$ cat src/rtl/pakin_io.sv
// pakin_io -- receive end of the 4-phase req/ack packet channel.
//
// The packet source runs on an unrelated clock. Its req is brought into the
// i_clk domain through a two-flop synchroniser. The src/dst/dat/red buses are
// bundled with req and stay stable while req is high, so they are sampled
// directly. Each captured packet is checked for destination sequence, address
// range and redundancy value. It is then pushed, errors and all, into a small
// FIFO for local consumers.
//
// Ports:
//   i_clk, reset        sole clock; asynchronous active-high reset
//   i0_req              channel request (asynchronous to i_clk)
//   i0_src/dst/dat/red  packet fields, bundled with i0_req
//   i0_ack              channel acknowledge (registered)
//   o_rdy               FIFO not empty
//   o_src/dst/dat       FIFO head (zero while empty)
//   i_pop               consume FIFO head; ignored while o_rdy=0
//   o_pkt_cnt           accepted packets, wraps
//   o_err_cnt           packets with any error, saturates at 255
//   o_err_flags         sticky {seq, addr, red} error bits
//   o_leds              low nibble of the last accepted data word

`ifndef NS_ADDRESS_SIZE
`define NS_ADDRESS_SIZE 8
`endif
`ifndef NS_DATA_SIZE
`define NS_DATA_SIZE 8
`endif
`ifndef NS_REDUN_SIZE
`define NS_REDUN_SIZE 4
`endif

module pakin_io #(
    parameter int MIN_ADDR = 1,
    parameter int MAX_ADDR = 1,
    parameter int ASZ      = `NS_ADDRESS_SIZE,
    parameter int DSZ      = `NS_DATA_SIZE,
    parameter int RSZ      = `NS_REDUN_SIZE,
    parameter int EXP_RED  = 15,
    parameter int FLOG2    = 2
) (
    input  logic           i_clk,
    input  logic           reset,
    input  logic           i0_req,
    input  logic [ASZ-1:0] i0_src,
    input  logic [ASZ-1:0] i0_dst,
    input  logic [DSZ-1:0] i0_dat,
    input  logic [RSZ-1:0] i0_red,
    output logic           i0_ack,
    output logic           o_rdy,
    output logic [ASZ-1:0] o_src,
    output logic [ASZ-1:0] o_dst,
    output logic [DSZ-1:0] o_dat,
    input  logic           i_pop,
    output logic [15:0]    o_pkt_cnt,
    output logic [7:0]     o_err_cnt,
    output logic [2:0]     o_err_flags,
    output logic [3:0]     o_leds
);

    localparam int DEPTH = 1 << FLOG2;
    localparam int PW    = 2 * ASZ + DSZ;

    typedef enum logic [0:0] {S_IDLE = 1'b0, S_ACK = 1'b1} state_t;

    // Successor in the destination sequence, wrapping MAX_ADDR -> MIN_ADDR.
    function automatic logic [ASZ-1:0] nxt_addr(input logic [ASZ-1:0] a);
        if (a >= ASZ'(MAX_ADDR)) begin
            return ASZ'(MIN_ADDR);
        end else begin
            return a + ASZ'(1);
        end
    endfunction

    state_t         state_r, state_nxt_s;
    logic           req_meta_r, req_s;
    logic           ack_r, ack_nxt_s, capture_s;
    logic [PW-1:0]  mem_r [DEPTH];
    logic [FLOG2:0] wr_ptr_r, rd_ptr_r;
    logic           full_s, empty_s, pop_s;
    logic           seq_err_s, addr_err_s, red_err_s, any_err_s;
    logic           first_r;
    logic [ASZ-1:0] last_dst_r;
    logic [15:0]    pkt_cnt_r;
    logic [7:0]     err_cnt_r;
    logic [2:0]     flags_r;
    logic [3:0]     leds_r;

    // Two-flop synchroniser for the asynchronous request.
    always_ff @(posedge i_clk or posedge reset) begin
        if (reset) begin
            req_meta_r <= 1'b0;
            req_s      <= 1'b0;
        end else begin
            req_meta_r <= i0_req;
            req_s      <= req_meta_r;
        end
    end

    // Handshake state and acknowledge register.
    always_ff @(posedge i_clk or posedge reset) begin
        if (reset) begin
            state_r <= S_IDLE;
            ack_r   <= 1'b0;
        end else begin
            state_r <= state_nxt_s;
            ack_r   <= ack_nxt_s;
        end
    end

    // Next-state logic.
    always_comb begin
        state_nxt_s = state_r;
        case (state_r)
            S_IDLE: begin
                if (req_s && !full_s) begin
                    state_nxt_s = S_ACK;
                end else begin
                    state_nxt_s = S_IDLE;
                end
            end
            S_ACK: begin
                if (!req_s) begin
                    state_nxt_s = S_IDLE;
                end else begin
                    state_nxt_s = S_ACK;
                end
            end
            default: state_nxt_s = S_IDLE;
        endcase
    end

    // FSM outputs: capture strobe and next acknowledge value.
    always_comb begin
        capture_s = 1'b0;
        ack_nxt_s = 1'b0;
        case (state_r)
            S_IDLE: begin
                if (req_s && !full_s) begin
                    capture_s = 1'b1;
                    ack_nxt_s = 1'b1;
                end else begin
                    capture_s = 1'b0;
                    ack_nxt_s = 1'b0;
                end
            end
            S_ACK: begin
                capture_s = 1'b0;
                ack_nxt_s = req_s;
            end
            default: begin
                capture_s = 1'b0;
                ack_nxt_s = 1'b0;
            end
        endcase
    end

    // Full/empty come from registered pointers, so a pop in the same cycle
    // cannot unblock a capture until the next edge.
    assign full_s  = (wr_ptr_r[FLOG2] != rd_ptr_r[FLOG2]) &&
                     (wr_ptr_r[FLOG2-1:0] == rd_ptr_r[FLOG2-1:0]);
    assign empty_s = (wr_ptr_r == rd_ptr_r);
    assign pop_s   = i_pop && !empty_s;

    // FIFO pointers.
    always_ff @(posedge i_clk or posedge reset) begin
        if (reset) begin
            wr_ptr_r <= {(FLOG2+1){1'b0}};
            rd_ptr_r <= {(FLOG2+1){1'b0}};
        end else begin
            if (capture_s) begin
                wr_ptr_r <= wr_ptr_r + {{FLOG2{1'b0}}, 1'b1};
            end
            if (pop_s) begin
                rd_ptr_r <= rd_ptr_r + {{FLOG2{1'b0}}, 1'b1};
            end
        end
    end

    // FIFO storage; contents are masked at the outputs while empty.
    always_ff @(posedge i_clk) begin
        if (capture_s) begin
            mem_r[wr_ptr_r[FLOG2-1:0]] <= {i0_src, i0_dst, i0_dat};
        end
    end

    // Packet checks, evaluated against the bundled buses at capture.
    assign addr_err_s = (i0_dst < ASZ'(MIN_ADDR)) || (i0_dst > ASZ'(MAX_ADDR));
    assign red_err_s  = (i0_red != RSZ'(EXP_RED));
    assign seq_err_s  = !first_r && (i0_dst != nxt_addr(last_dst_r));
    assign any_err_s  = seq_err_s || addr_err_s || red_err_s;

    // Sequence tracking, counters, sticky flags and LEDs.
    always_ff @(posedge i_clk or posedge reset) begin
        if (reset) begin
            first_r    <= 1'b1;
            last_dst_r <= {ASZ{1'b0}};
            pkt_cnt_r  <= 16'd0;
            err_cnt_r  <= 8'd0;
            flags_r    <= 3'b000;
            leds_r     <= 4'h0;
        end else if (capture_s) begin
            first_r    <= 1'b0;
            last_dst_r <= i0_dst;
            pkt_cnt_r  <= pkt_cnt_r + 16'd1;
            if (any_err_s && (err_cnt_r != 8'hFF)) begin
                err_cnt_r <= err_cnt_r + 8'd1;
            end
            flags_r <= flags_r | {seq_err_s, addr_err_s, red_err_s};
            leds_r  <= i0_dat[3:0];
        end
    end

    assign i0_ack      = ack_r;
    assign o_rdy       = !empty_s;
    assign {o_src, o_dst, o_dat} = empty_s ? {PW{1'b0}} : mem_r[rd_ptr_r[FLOG2-1:0]];
    assign o_pkt_cnt   = pkt_cnt_r;
    assign o_err_cnt   = err_cnt_r;
    assign o_err_flags = flags_r;
    assign o_leds      = leds_r;

endmodule

$ cat config.mk
export PLATFORM = ihp-sg13g2
export DESIGN_NAME = pakin_io
export DESIGN_NICKNAME = d
export VERILOG_FILES = /design/src/rtl/pakin_io.sv
export SDC_FILE = /design/constraint.sdc
export NUM_CORES = 1
export LEC_CHECK = 0
export BUFFER_PORTS_ARGS = -buffer_cell sg13g2_buf_2
export CAP_MARGIN = 20
export CORE_MARGIN = 20
export CORE_UTILIZATION = 48
export CTS_BUF_LIST = sg13g2_buf_4
export DETAILED_ROUTE_END_ITERATION = 12
export GPL_TIMING_DRIVEN = 0
export PLACE_DENSITY = 0.7
export SKIP_CTS_REPAIR_TIMING = 1
export SLEW_MARGIN = 20
export SYNTH_ARGS = -nofsm -noshare
export SYNTH_HDL_FRONTEND = slang
export SYNTH_SLANG_ARGS = --single-unit
$ cat constraint.sdc
create_clock -name i_clk -period 1.7 [get_ports i_clk]
set_input_delay 0.085 -clock i_clk [delete_from_list [all_inputs] [get_ports i_clk]]
set_output_delay 0.085 -clock i_clk [all_outputs]
set_load 0.005 [all_outputs]
==> results of run 1 <==
## cell families (layout without fill, tap and decap cells)
group,after synthesis,count (layout),share of synthesized area
buffers and inverters,39,248,0.0651
AOI/OAI and AO/OA,6,6,0.00525
muxes,125,125,0.234
DFF,137,137,0.571
other,1,96,0.000617
and+or+nand+nor,93,93,0.0863
xor gates and xnor gates,31,31,0.0383
## final cells by class
| cell class | count | area (µm²) | share of cell area |
|---|---|---|---|
| inverters | 7 | 41.7 | 0.00279 |
| flip-flops and latches | 137 | 6720 | 0.449 |
| repair buffers | 153 | 1710 | 0.114 |
| plain buffers | 30 | 749 | 0.0501 |
| multi-input cells | 255 | 4270 | 0.286 |
| clock inverters | 9 | 49.0 | 0.00328 |
| tie cells | 96 | 697 | 0.0466 |
| clock buffers | 49 | 711 | 0.0476 |
## stage by stage
step / setup slack (ns) / hold slack [ns] / util
5_1_grt: -0.0175 / 0.0498 / 0.634
6_report: 0.0904 / 0.0660 / 0.634
3_3_place_gp: 0.275 / 0.176 / 0.562
3_5_place_dp: -0.312 / 0.178 / 0.570
4_1_cts: -0.667 / -0.240 / 0.603
2_1_floorplan: 0.514 / 0.117 / -
## flip-flops by register name, indices dropped and copies added, names as in the netlist, 3 cells and up
name	flops
mem_r	96
o_leds	4
wr_ptr_r	3
o_err_flags	3
o_err_cnt	8
rd_ptr_r	3
o_pkt_cnt	16
## cell usage after synthesis, drive strengths merged (5+ instances only)
library cell  number  share of area
nor3               9         0.0094
nand2b             5         0.0039
mux2             101           0.16
and2              25          0.019
nand3             11         0.0085
xor2              16          0.020
mux4              24          0.078
nor4              15          0.020
xnor2             15          0.019
nand4             10         0.0093
nand2              6         0.0040
inv                7         0.0035
dfrbpq           137           0.57
buf               32          0.062
## worst max-delay path: stages, from the launching register on
cell and delay, ns:
dfrbpq_2 0.20, buf_16 0.08, buf_16 0.08, xnor2_1 0.12
and3_1 0.11, buf_4 0.09, nor4_2 0.16, buf_8 0.14
buf_16 0.08, buf_1 0.22, mux2_1 0.22
## path summary, 6_finish.rpt
kind,from,to,slack [ns],cells after the start
min in group i_clk,i0_red[2],o_err_flags[0]$_DFFE_PP0P_,0.07,4
hold reg to reg,req_meta_r$_DFF_PP0_,req_s$_DFF_PP0_,0.20,0
hold / removal,reset,o_leds[0]$_DFFE_PP0P_,0.07,3
setup / recovery,rd_ptr_r[0]$_DFFE_PP0P_,mem_r[1][22]$_DFFE_PP_,0.09,10
setup reg to reg,rd_ptr_r[0]$_DFFE_PP0P_,mem_r[1][22]$_DFFE_PP_,0.09,10
max in group asynchronous,reset,o_pkt_cnt[6]$_DFFE_PP0P_,0.88,6
## report_power, final
group | switching (mW) | total, mW | internal, mW
registers | 0.577 | 6.87 | 6.29
logic | 1.68 | 4.74 | 3.07
clock network | 0.856 | 1.92 | 1.07
## routing by layer
metal / up-vias / share of wire / routed length [µm]
Metal1: 2199 / - / -
Metal2: 1827 / 0.56 / 12000
Metal3: 17 / 0.43 / 9310
Metal4: 0 / 0.0048 / 102
Metal5: - / 0 / 0
==> flow_metrics.env, run 1 <==
export IMPL_total_power_mw=13.5
export IMPL_metal4_usage=0
export IMPL_cts_tree="built"
export IMPL_dpl_instance_area_um2=13500
export IMPL_final_nets=761
export IMPL_start_util=0.498
export IMPL_yosysSeqAreaShare=0.571
export IMPL_vias=4043
export IMPL_drc=0
export IMPL_syn_inst=432
export IMPL_use_metal3=0.119
export IMPL_core_um2=23600
export IMPL_htreeDepth=5
export IMPL_path_max_fanout=8
export IMPL_max_cap_violations=0
export IMPL_cp_end_kind="flop"
export IMPL_clock_sinks=137
export IMPL_diodes=0
export IMPL_clk_latency_ns=0.39
export IMPL_placed_cells=644
export IMPL_numCtsBuffers=49
export IMPL_critPathRequiredTime_ns=1.97
export IMPL_drtAntennaViolNets=0
export IMPL_drv_fanout=1
export IMPL_grt_total_usage=0.0742
export IMPL_tapCellCount=0
export IMPL_powerDensity_nw_per_um2=906
export IMPL_worstMarginPinSlew_ns=0.322
export IMPL_drive_above_1_share=0.262
export IMPL_critPathArrivalTime_ns=1.88
export IMPL_die_area_um2=38600
export IMPL_wl_per_cell_um=29.1
export IMPL_fmaxAchievable_ghz=0.621
export IMPL_drt_total_wl_mm=21.4
export IMPL_area_growth_synth_to_final_pct=27.1
export IMPL_start_kind="flop"
export IMPL_gp_congestion=0.513
export IMPL_grt_util_metal2=0.185
export IMPL_die_h_um=197
export IMPL_syn_area_um2=11800
export IMPL_run_status="complete, but fails checks"
export IMPL_stdcell_count=736
export IMPL_min_period_ns=1.61
export IMPL_synth_distinct_cells=33
export IMPL_dp_hpwl_mm=15.8
export IMPL_grt_ovfl_total=0
export IMPL_row_count=40
export IMPL_fin_tns_setup_ns=0
export IMPL_max_slew_margin=0.872
export IMPL_violations="fanout limit"
export IMPL_fillers=1127
export IMPL_grt_max_degree=17
export IMPL_slew_violations=0
export IMPL_final_common_cell="dfrbpq_1"
export IMPL_setup_violations=0
export IMPL_io_pins=89
export IMPL_io_buffers=88
export IMPL_die_w_um=197
export IMPL_hold_path_class="input port to asynchronous set/reset pin"
export IMPL_cts_buffer_depth=3
export IMPL_synthFlopType="dfrbpq_1"
export IMPL_final_cell_mix="dfrbpq_1 (135), mux2_1 (101), buf_2 (100)"
export IMPL_grt_antenna_before_repair=0
export IMPL_synth_warnings=1
export IMPL_ctsRootBufferMaster="buf_4"
export IMPL_first_iter_violations=120
export IMPL_via_per_inst=5.49
export IMPL_synth_seq_cells=137
export IMPL_grt_pass1_wl_mm=32.2
export IMPL_dr_pass1_iters=4
export IMPL_finalHoldViolations=0
export IMPL_clock_skew_ns=0.0121
export IMPL_clkTransAtPathRegs_ns=0.04
export IMPL_power_leakage_nw=655
export IMPL_grt_busiest_layer="Metal2"
export IMPL_grt_pass1_vias=4458
export IMPL_final_area_um2=14900
export IMPL_synth_area_per_cell_um2=27.2
export IMPL_crit_type="flop to flop"
export IMPL_fin_crit_sh=0.947
export IMPL_ir_worst_vdd_uv=7910
Note: power is estimated with default switching activity, not from simulation.
==> inputs of run 2 (changes only) <==
PLACE_DENSITY = 0.73   (was 0.7)
clock period = 1.4 ns   (was 1.7 ns; I/O delays follow)
==> flow_metrics.env, run 2 (synthesis gave the netlist of run 1 again) <==
export IMPL_slowest_stage="dfrbpq_1"
export IMPL_die_area_um2=38600
export IMPL_grt_pass1_vias=4384
export IMPL_drt_total_wl_mm=22.9
export IMPL_vias=4296
export IMPL_powerDensity_nw_per_um2=1100
export IMPL_ctsRootBufferMaster="buf_4"
export IMPL_dp_hpwl_mm=15.6
export IMPL_finalHoldViolations=0
export IMPL_power_internal_mw=13.7
export IMPL_setup_violations=135
export IMPL_setup_slack_ns=-0.162
export IMPL_path_buf_inv=7
export IMPL_path_cells="buf_8 -> buf_16 -> xnor2_1 -> nand3b_1 -> buf_8 -> buf_16 -> buf_16 -> buf_1 -> buf_8"
export IMPL_largest_reg_flops=96
export IMPL_grt_total_usage=0.0729
export IMPL_start_kind="flop"
export IMPL_cts_buffer_depth=3
export IMPL_crit_type="flop to output pin"
export IMPL_row_count=40
export IMPL_first_iter_violations=199
export IMPL_power_leakage_nw=618
export IMPL_gp_congestion=0.495
export IMPL_drive_above_1_share=0.297
export IMPL_timing_critical_path_max_delay_family="buffers and inverters"
export IMPL_cp_end_kind="output pin"
export IMPL_rsz0062_at_grt="yes"
export IMPL_max_slew_margin=0.820
export IMPL_die_h_um=197
export IMPL_area_growth_synth_to_final_pct=38.0
export IMPL_clkPwrFrac=0.132
export IMPL_io_buffers=88
export IMPL_final_cell_mix="dfrbpq_1 (136), mux2_1 (101), buf_2 (100)"
export IMPL_final_core_util=0.688
export IMPL_clkTransAtPathRegs_ns=0.04
export IMPL_drtAntennaViolNets=0
export IMPL_ir_worst_vdd_uv=18100
export IMPL_crit_path_max_incr_delay_ns=0.19
export IMPL_via_per_inst=5.54
export IMPL_dr_pass1_iters=4
export IMPL_worstMarginPinSlew_ns=0.452
export IMPL_final_nets=800
export IMPL_clk_latency_ns=0.39
export IMPL_numCtsBuffers=49
export IMPL_start_util=0.498
export IMPL_htreeDepth=5
export IMPL_hold_path_class="input port to flop"
export IMPL_fin_crit_sh=1.12
export IMPL_total_power_mw=17.8
export IMPL_grt_max_degree=17
export IMPL_grt_pass1_wl_mm=31.5
export IMPL_drv_fanout=1
export IMPL_fmaxAchievable_ghz=0.640
export IMPL_sw_frac_of_total=0.231
export IMPL_critPathArrivalTime_ns=1.49
export IMPL_p_comb_frac=0.400
export IMPL_max_cap_violations=0
export IMPL_run_status="complete, but fails checks"
export IMPL_fin_hold_ws_ns=0.140
export IMPL_diodes=0
export IMPL_fillers=994
export IMPL_critPathRequiredTime_ns=1.33
export IMPL_final_common_cell="dfrbpq_1"
export IMPL_wl_per_cell_um=29.5
export IMPL_grt_antenna_before_repair=0
export IMPL_clock_skew_ns=0.0117
export IMPL_io_pins=89
export IMPL_tapCellCount=0
export IMPL_slew_violations=0
export IMPL_path_max_fanout=8
export IMPL_seq_power_share=0.468
export IMPL_violations="fanout limit, setup timing"
export IMPL_drc=0
export IMPL_die_w_um=197
export IMPL_core_um2=23600
export IMPL_grt_ovfl_total=0
export IMPL_clock_sinks=137
export IMPL_p_switching_mw=4.10
export IMPL_cts_tree="built"
export IMPL_min_period_ns=1.56
run 2: cell types whose count changed in the layout (fill, tap and decap cells not counted):
| cell | previous run | this run |
|---|---|---|
| dlygate4sd3_1 | 26 | 28 |
| dfrbpq_1 | 135 | 136 |
| buf_1 | 29 | 38 |
| buf_4 | 52 | 51 |
| nor4_2 | 7 | 15 |
| buf_16 | 13 | 32 |
| buf_8 | 12 | 22 |
| nor3_2 | 4 | 6 |
| nor3_1 | 5 | 3 |
| dfrbpq_2 | 2 | 1 |
| nor4_1 | 8 | 0 |
run 2: area by class of cell:
type	instances	area [µm²]	area share
Clock inverter	9	49.0	0.00302
Buffer	30	802	0.0494
Tie cell	96	697	0.0429
Sequential cell	137	6710	0.414
Timing Repair Buffer	192	2840	0.175
Inverter	7	41.7	0.00257
Clock buffer	49	711	0.0438
Multi-Input combinational cell	255	4370	0.270
run 2: worst paths after layout:
path                                               from                         to  slack, ns  cells after the start
worst max register to register  rd_ptr_r[1]$_DFFE_PP0P_     mem_r[1][12]$_DFFE_PP_      -0.15                     12
min in group asynchronous                         reset   o_err_cnt[5]$_DFFE_PP0P_       0.19                      4
worst min-delay path                             i0_req       req_meta_r$_DFF_PP0_       0.14                      2
worst max-delay path            rd_ptr_r[1]$_DFFE_PP0P_                      o_rdy      -0.16                      9
worst min register to register     req_meta_r$_DFF_PP0_            req_s$_DFF_PP0_       0.20                      0
max in group asynchronous                         reset  o_pkt_cnt[11]$_DFFE_PP0P_       0.63                      6
run 2: through the flow:
stage               std cells  area [µm²]  TNS (ns)  worst slack, ns
detailed placement        644       13500    -71.27           -0.778
CTS                       702       14200    -86.80           -0.991
global route              775       16200    -29.17           -0.297
floorplan                 527       12400         0            0.214
global placement          615       13200         0           0.0170
finish                    775       16200    -14.51           -0.162
run 2: power by group through the flow:
stage / sequential, mW / clock [mW] / combinational [mW]
floorplan: 8.15 / 0 / 3.64
global placement: 8.30 / 0 / 5.09
detailed placement: 8.36 / 0 / 5.34
CTS: 8.31 / 2.36 / 5.38
global route: 8.46 / 2.56 / 7.60
finish: 8.32 / 2.35 / 7.11
run 2: worst register-to-register path: stages, from the launching register on:
cell and delay, ns:
dfrbpq_1 0.19, buf_8 0.08, buf_16 0.07, xnor2_1 0.11, buf_1 0.10, buf_1 0.07, and3_1 0.10, buf_8 0.09
nor4_2 0.17, buf_8 0.14, buf_16 0.08, buf_16 0.07, mux2_1 0.17
run 2: per-layer routing:
| metal | global-route usage | vias up | wire length, µm |
|---|---|---|---|
| Metal5 | 0 | - | 2 |
| Metal4 | 0.000572 | 2 | 289 |
| Metal3 | 0.115 | 40 | 9450 |
| Metal2 | 0.183 | 1969 | 13100 |
| Metal1 | - | 2285 | - |
==> inputs of run 3 (changes only) <==
PLACE_DENSITY = not set   (was 0.73)
PLACE_DENSITY_LB_ADDON = 0.2   (was not set)
==> flow_metrics.env, run 3 (synthesis gave the netlist of run 1 again) <==
export IMPL_run_status="complete, but fails checks"
export IMPL_violations="fanout limit, setup timing"
export IMPL_critPathRequiredTime_ns=1.33
export IMPL_clkTransAtPathRegs_ns=0.04
export IMPL_io_buffers=88
export IMPL_path_max_fanout=8
export IMPL_slew_violations=0
export IMPL_cts_tree="built"
export IMPL_cts_buffer_depth=3
export IMPL_start_kind="flop"
export IMPL_power_leakage_nw=621
export IMPL_io_pins=89
export IMPL_final_cell_mix="dfrbpq_1 (135), mux2_1 (101), tiehi (96)"
export IMPL_worstSetupStartpoint="rd_ptr_r[0]$_DFFE_PP0P_"
export IMPL_worstHoldStart="i0_red[2]"
export IMPL_hold_path_class="input port to flop"
export IMPL_die_w_um=197
export IMPL_crit_path_max_incr_delay_ns=0.21
export IMPL_core_um2=23600
export IMPL_die_area_um2=38600
export IMPL_area_growth_synth_to_final_pct=35.8
export IMPL_placed_cells=643
export IMPL_vias=4257
export IMPL_drv_fanout=1
export IMPL_final_core_util=0.677
export IMPL_worstReg2RegStart="rd_ptr_r[0]$_DFFE_PP0P_"
export IMPL_slowest_stage="dfrbpq_2"
export IMPL_clock_sinks=137
export IMPL_total_power_mw=17.4
export IMPL_gp_congestion=0.500
export IMPL_r2r_end="o_pkt_cnt[14]$_DFFE_PP0P_"
export IMPL_ctsRootBufferMaster="buf_4"
export IMPL_cp_end_kind="output pin"
export IMPL_stdcell_count=763
export IMPL_dp_hpwl_mm=15.8
export IMPL_diodes=0
export IMPL_grt_max_degree=17
export IMPL_max_slew_margin=0.823
export IMPL_worstMarginPinSlew_ns=0.443
export IMPL_htreeDepth=5
export IMPL_grt_antenna_before_repair=0
export IMPL_die_h_um=197
export IMPL_tapCellCount=0
export IMPL_drc=0
export IMPL_min_period_ns=1.56
export IMPL_wl_per_cell_um=28.9
export IMPL_grt_ovfl_total=0
export IMPL_crit_type="flop to output pin"
export IMPL_clock_skew_ns=0.0106
export IMPL_grt_total_usage=0.0736
export IMPL_powerDensity_nw_per_um2=1090
export IMPL_dr_pass1_iters=4
export IMPL_reg2regPathDepth=13
export IMPL_setup_slack_ns=-0.160
export IMPL_final_common_cell="dfrbpq_1"
export IMPL_start_util=0.498
export IMPL_grt_pass1_vias=4529
export IMPL_fmaxAchievable_ghz=0.641
export IMPL_critPathArrivalTime_ns=1.49
export IMPL_drtAntennaViolNets=0
export IMPL_row_count=40
export IMPL_rsz0062_at_grt="yes"
export IMPL_crit_top_cell="buf_16"
export IMPL_grt_pass1_wl_mm=32.1
export IMPL_dp_slack_ns=-0.664
export IMPL_clk_latency_ns=0.39
export IMPL_finalHoldViolations=0
export IMPL_fillers=1053
export IMPL_via_per_inst=5.58
export IMPL_numCtsBuffers=49
export IMPL_drt_total_wl_mm=22.0
export IMPL_largest_reg_flops=96
export IMPL_ir_worst_vdd_uv=8810
export IMPL_drive_above_1_share=0.298
export IMPL_reg2reg_setup_slack_ns=-0.12
export IMPL_final_nets=788
export IMPL_endpoint="o_dst[7]"
export IMPL_path_cells="buf_16 -> buf_16 -> xnor2_1 -> nand3b_1 -> buf_2 -> buf_8 -> buf_16 -> buf_16 -> and2_1 -> buf_2"
export IMPL_max_cap_violations=0
export IMPL_first_iter_violations=185
export IMPL_fin_crit_sh=1.11
export IMPL_setup_violations=107
run 3: cell count changes in the layout (fill, tap and decap cells not counted), sizes merged:
cell	change
buf	-10
dlygate4sd3	-2
run 3: area by class of cell:
class,instances,area [µm²],area share
Buffer,29,742,0.0465
Tie cell,96,697,0.0436
Clock inverter,9,49.0,0.00307
Multi-Input combinational cell,255,4380,0.275
Clock buffer,49,711,0.0445
Sequential cell,137,6720,0.421
Timing Repair Buffer,181,2630,0.165
Inverter,7,41.7,0.00261
run 3: report_power, final:
group,switching [mW],internal (mW),total (mW)
Combinational,2.24,4.47,6.70
Sequential,0.699,7.64,8.34
Clock,1.04,1.29,2.34
Total,3.98,13.4,17.4
run 3: worst min path at each step:
| stage | depth (start not counted) | slack, ns | endpoint |
|---|---|---|---|
| after global placement | 1 | 0.16 | req_meta_r$_DFF_PP0_ |
| final | 4 | 0.02 | o_err_flags[0]$_DFFE_PP0P_ |
| after CTS | 1 | -0.25 | req_meta_r$_DFF_PP0_ |
| after global routing | 4 | 0.004 | o_err_flags[0]$_DFFE_PP0P_ |
| after detailed placement | 1 | 0.16 | req_meta_r$_DFF_PP0_ |
| after floorplan | 0 | 0.10 | req_meta_r$_DFF_PP0_ |
run 3: metrics by stage:
| stage | instance area [µm²] | hold slack (ns) | setup TNS (ns) |
|---|---|---|---|
| floorplan | 12400 | 0.102 | 0 |
| global placement | 13200 | 0.162 | 0 |
| detailed placement | 13400 | 0.164 | -61.42 |
| CTS | 14200 | -0.253 | -74.53 |
| global route | 16000 | 0.00386 | -19.98 |
| finish | 16000 | 0.0211 | -9.41 |
run 3: critical path: cells and delay by family (launching register included):
kind	cells	cell delay (ns)
XOR/XNOR	1	0.11
buffers and inverters	7	0.58
flip-flops	1	0.21
AND/OR/NAND/NOR	2	0.19
run 3: layer usage:
layer | GRT usage | wire [µm]
Metal2 | 0.179 | 12100
Metal3 | 0.122 | 9700
Metal4 | 0.000229 | 204
Metal5 | 0 | 0
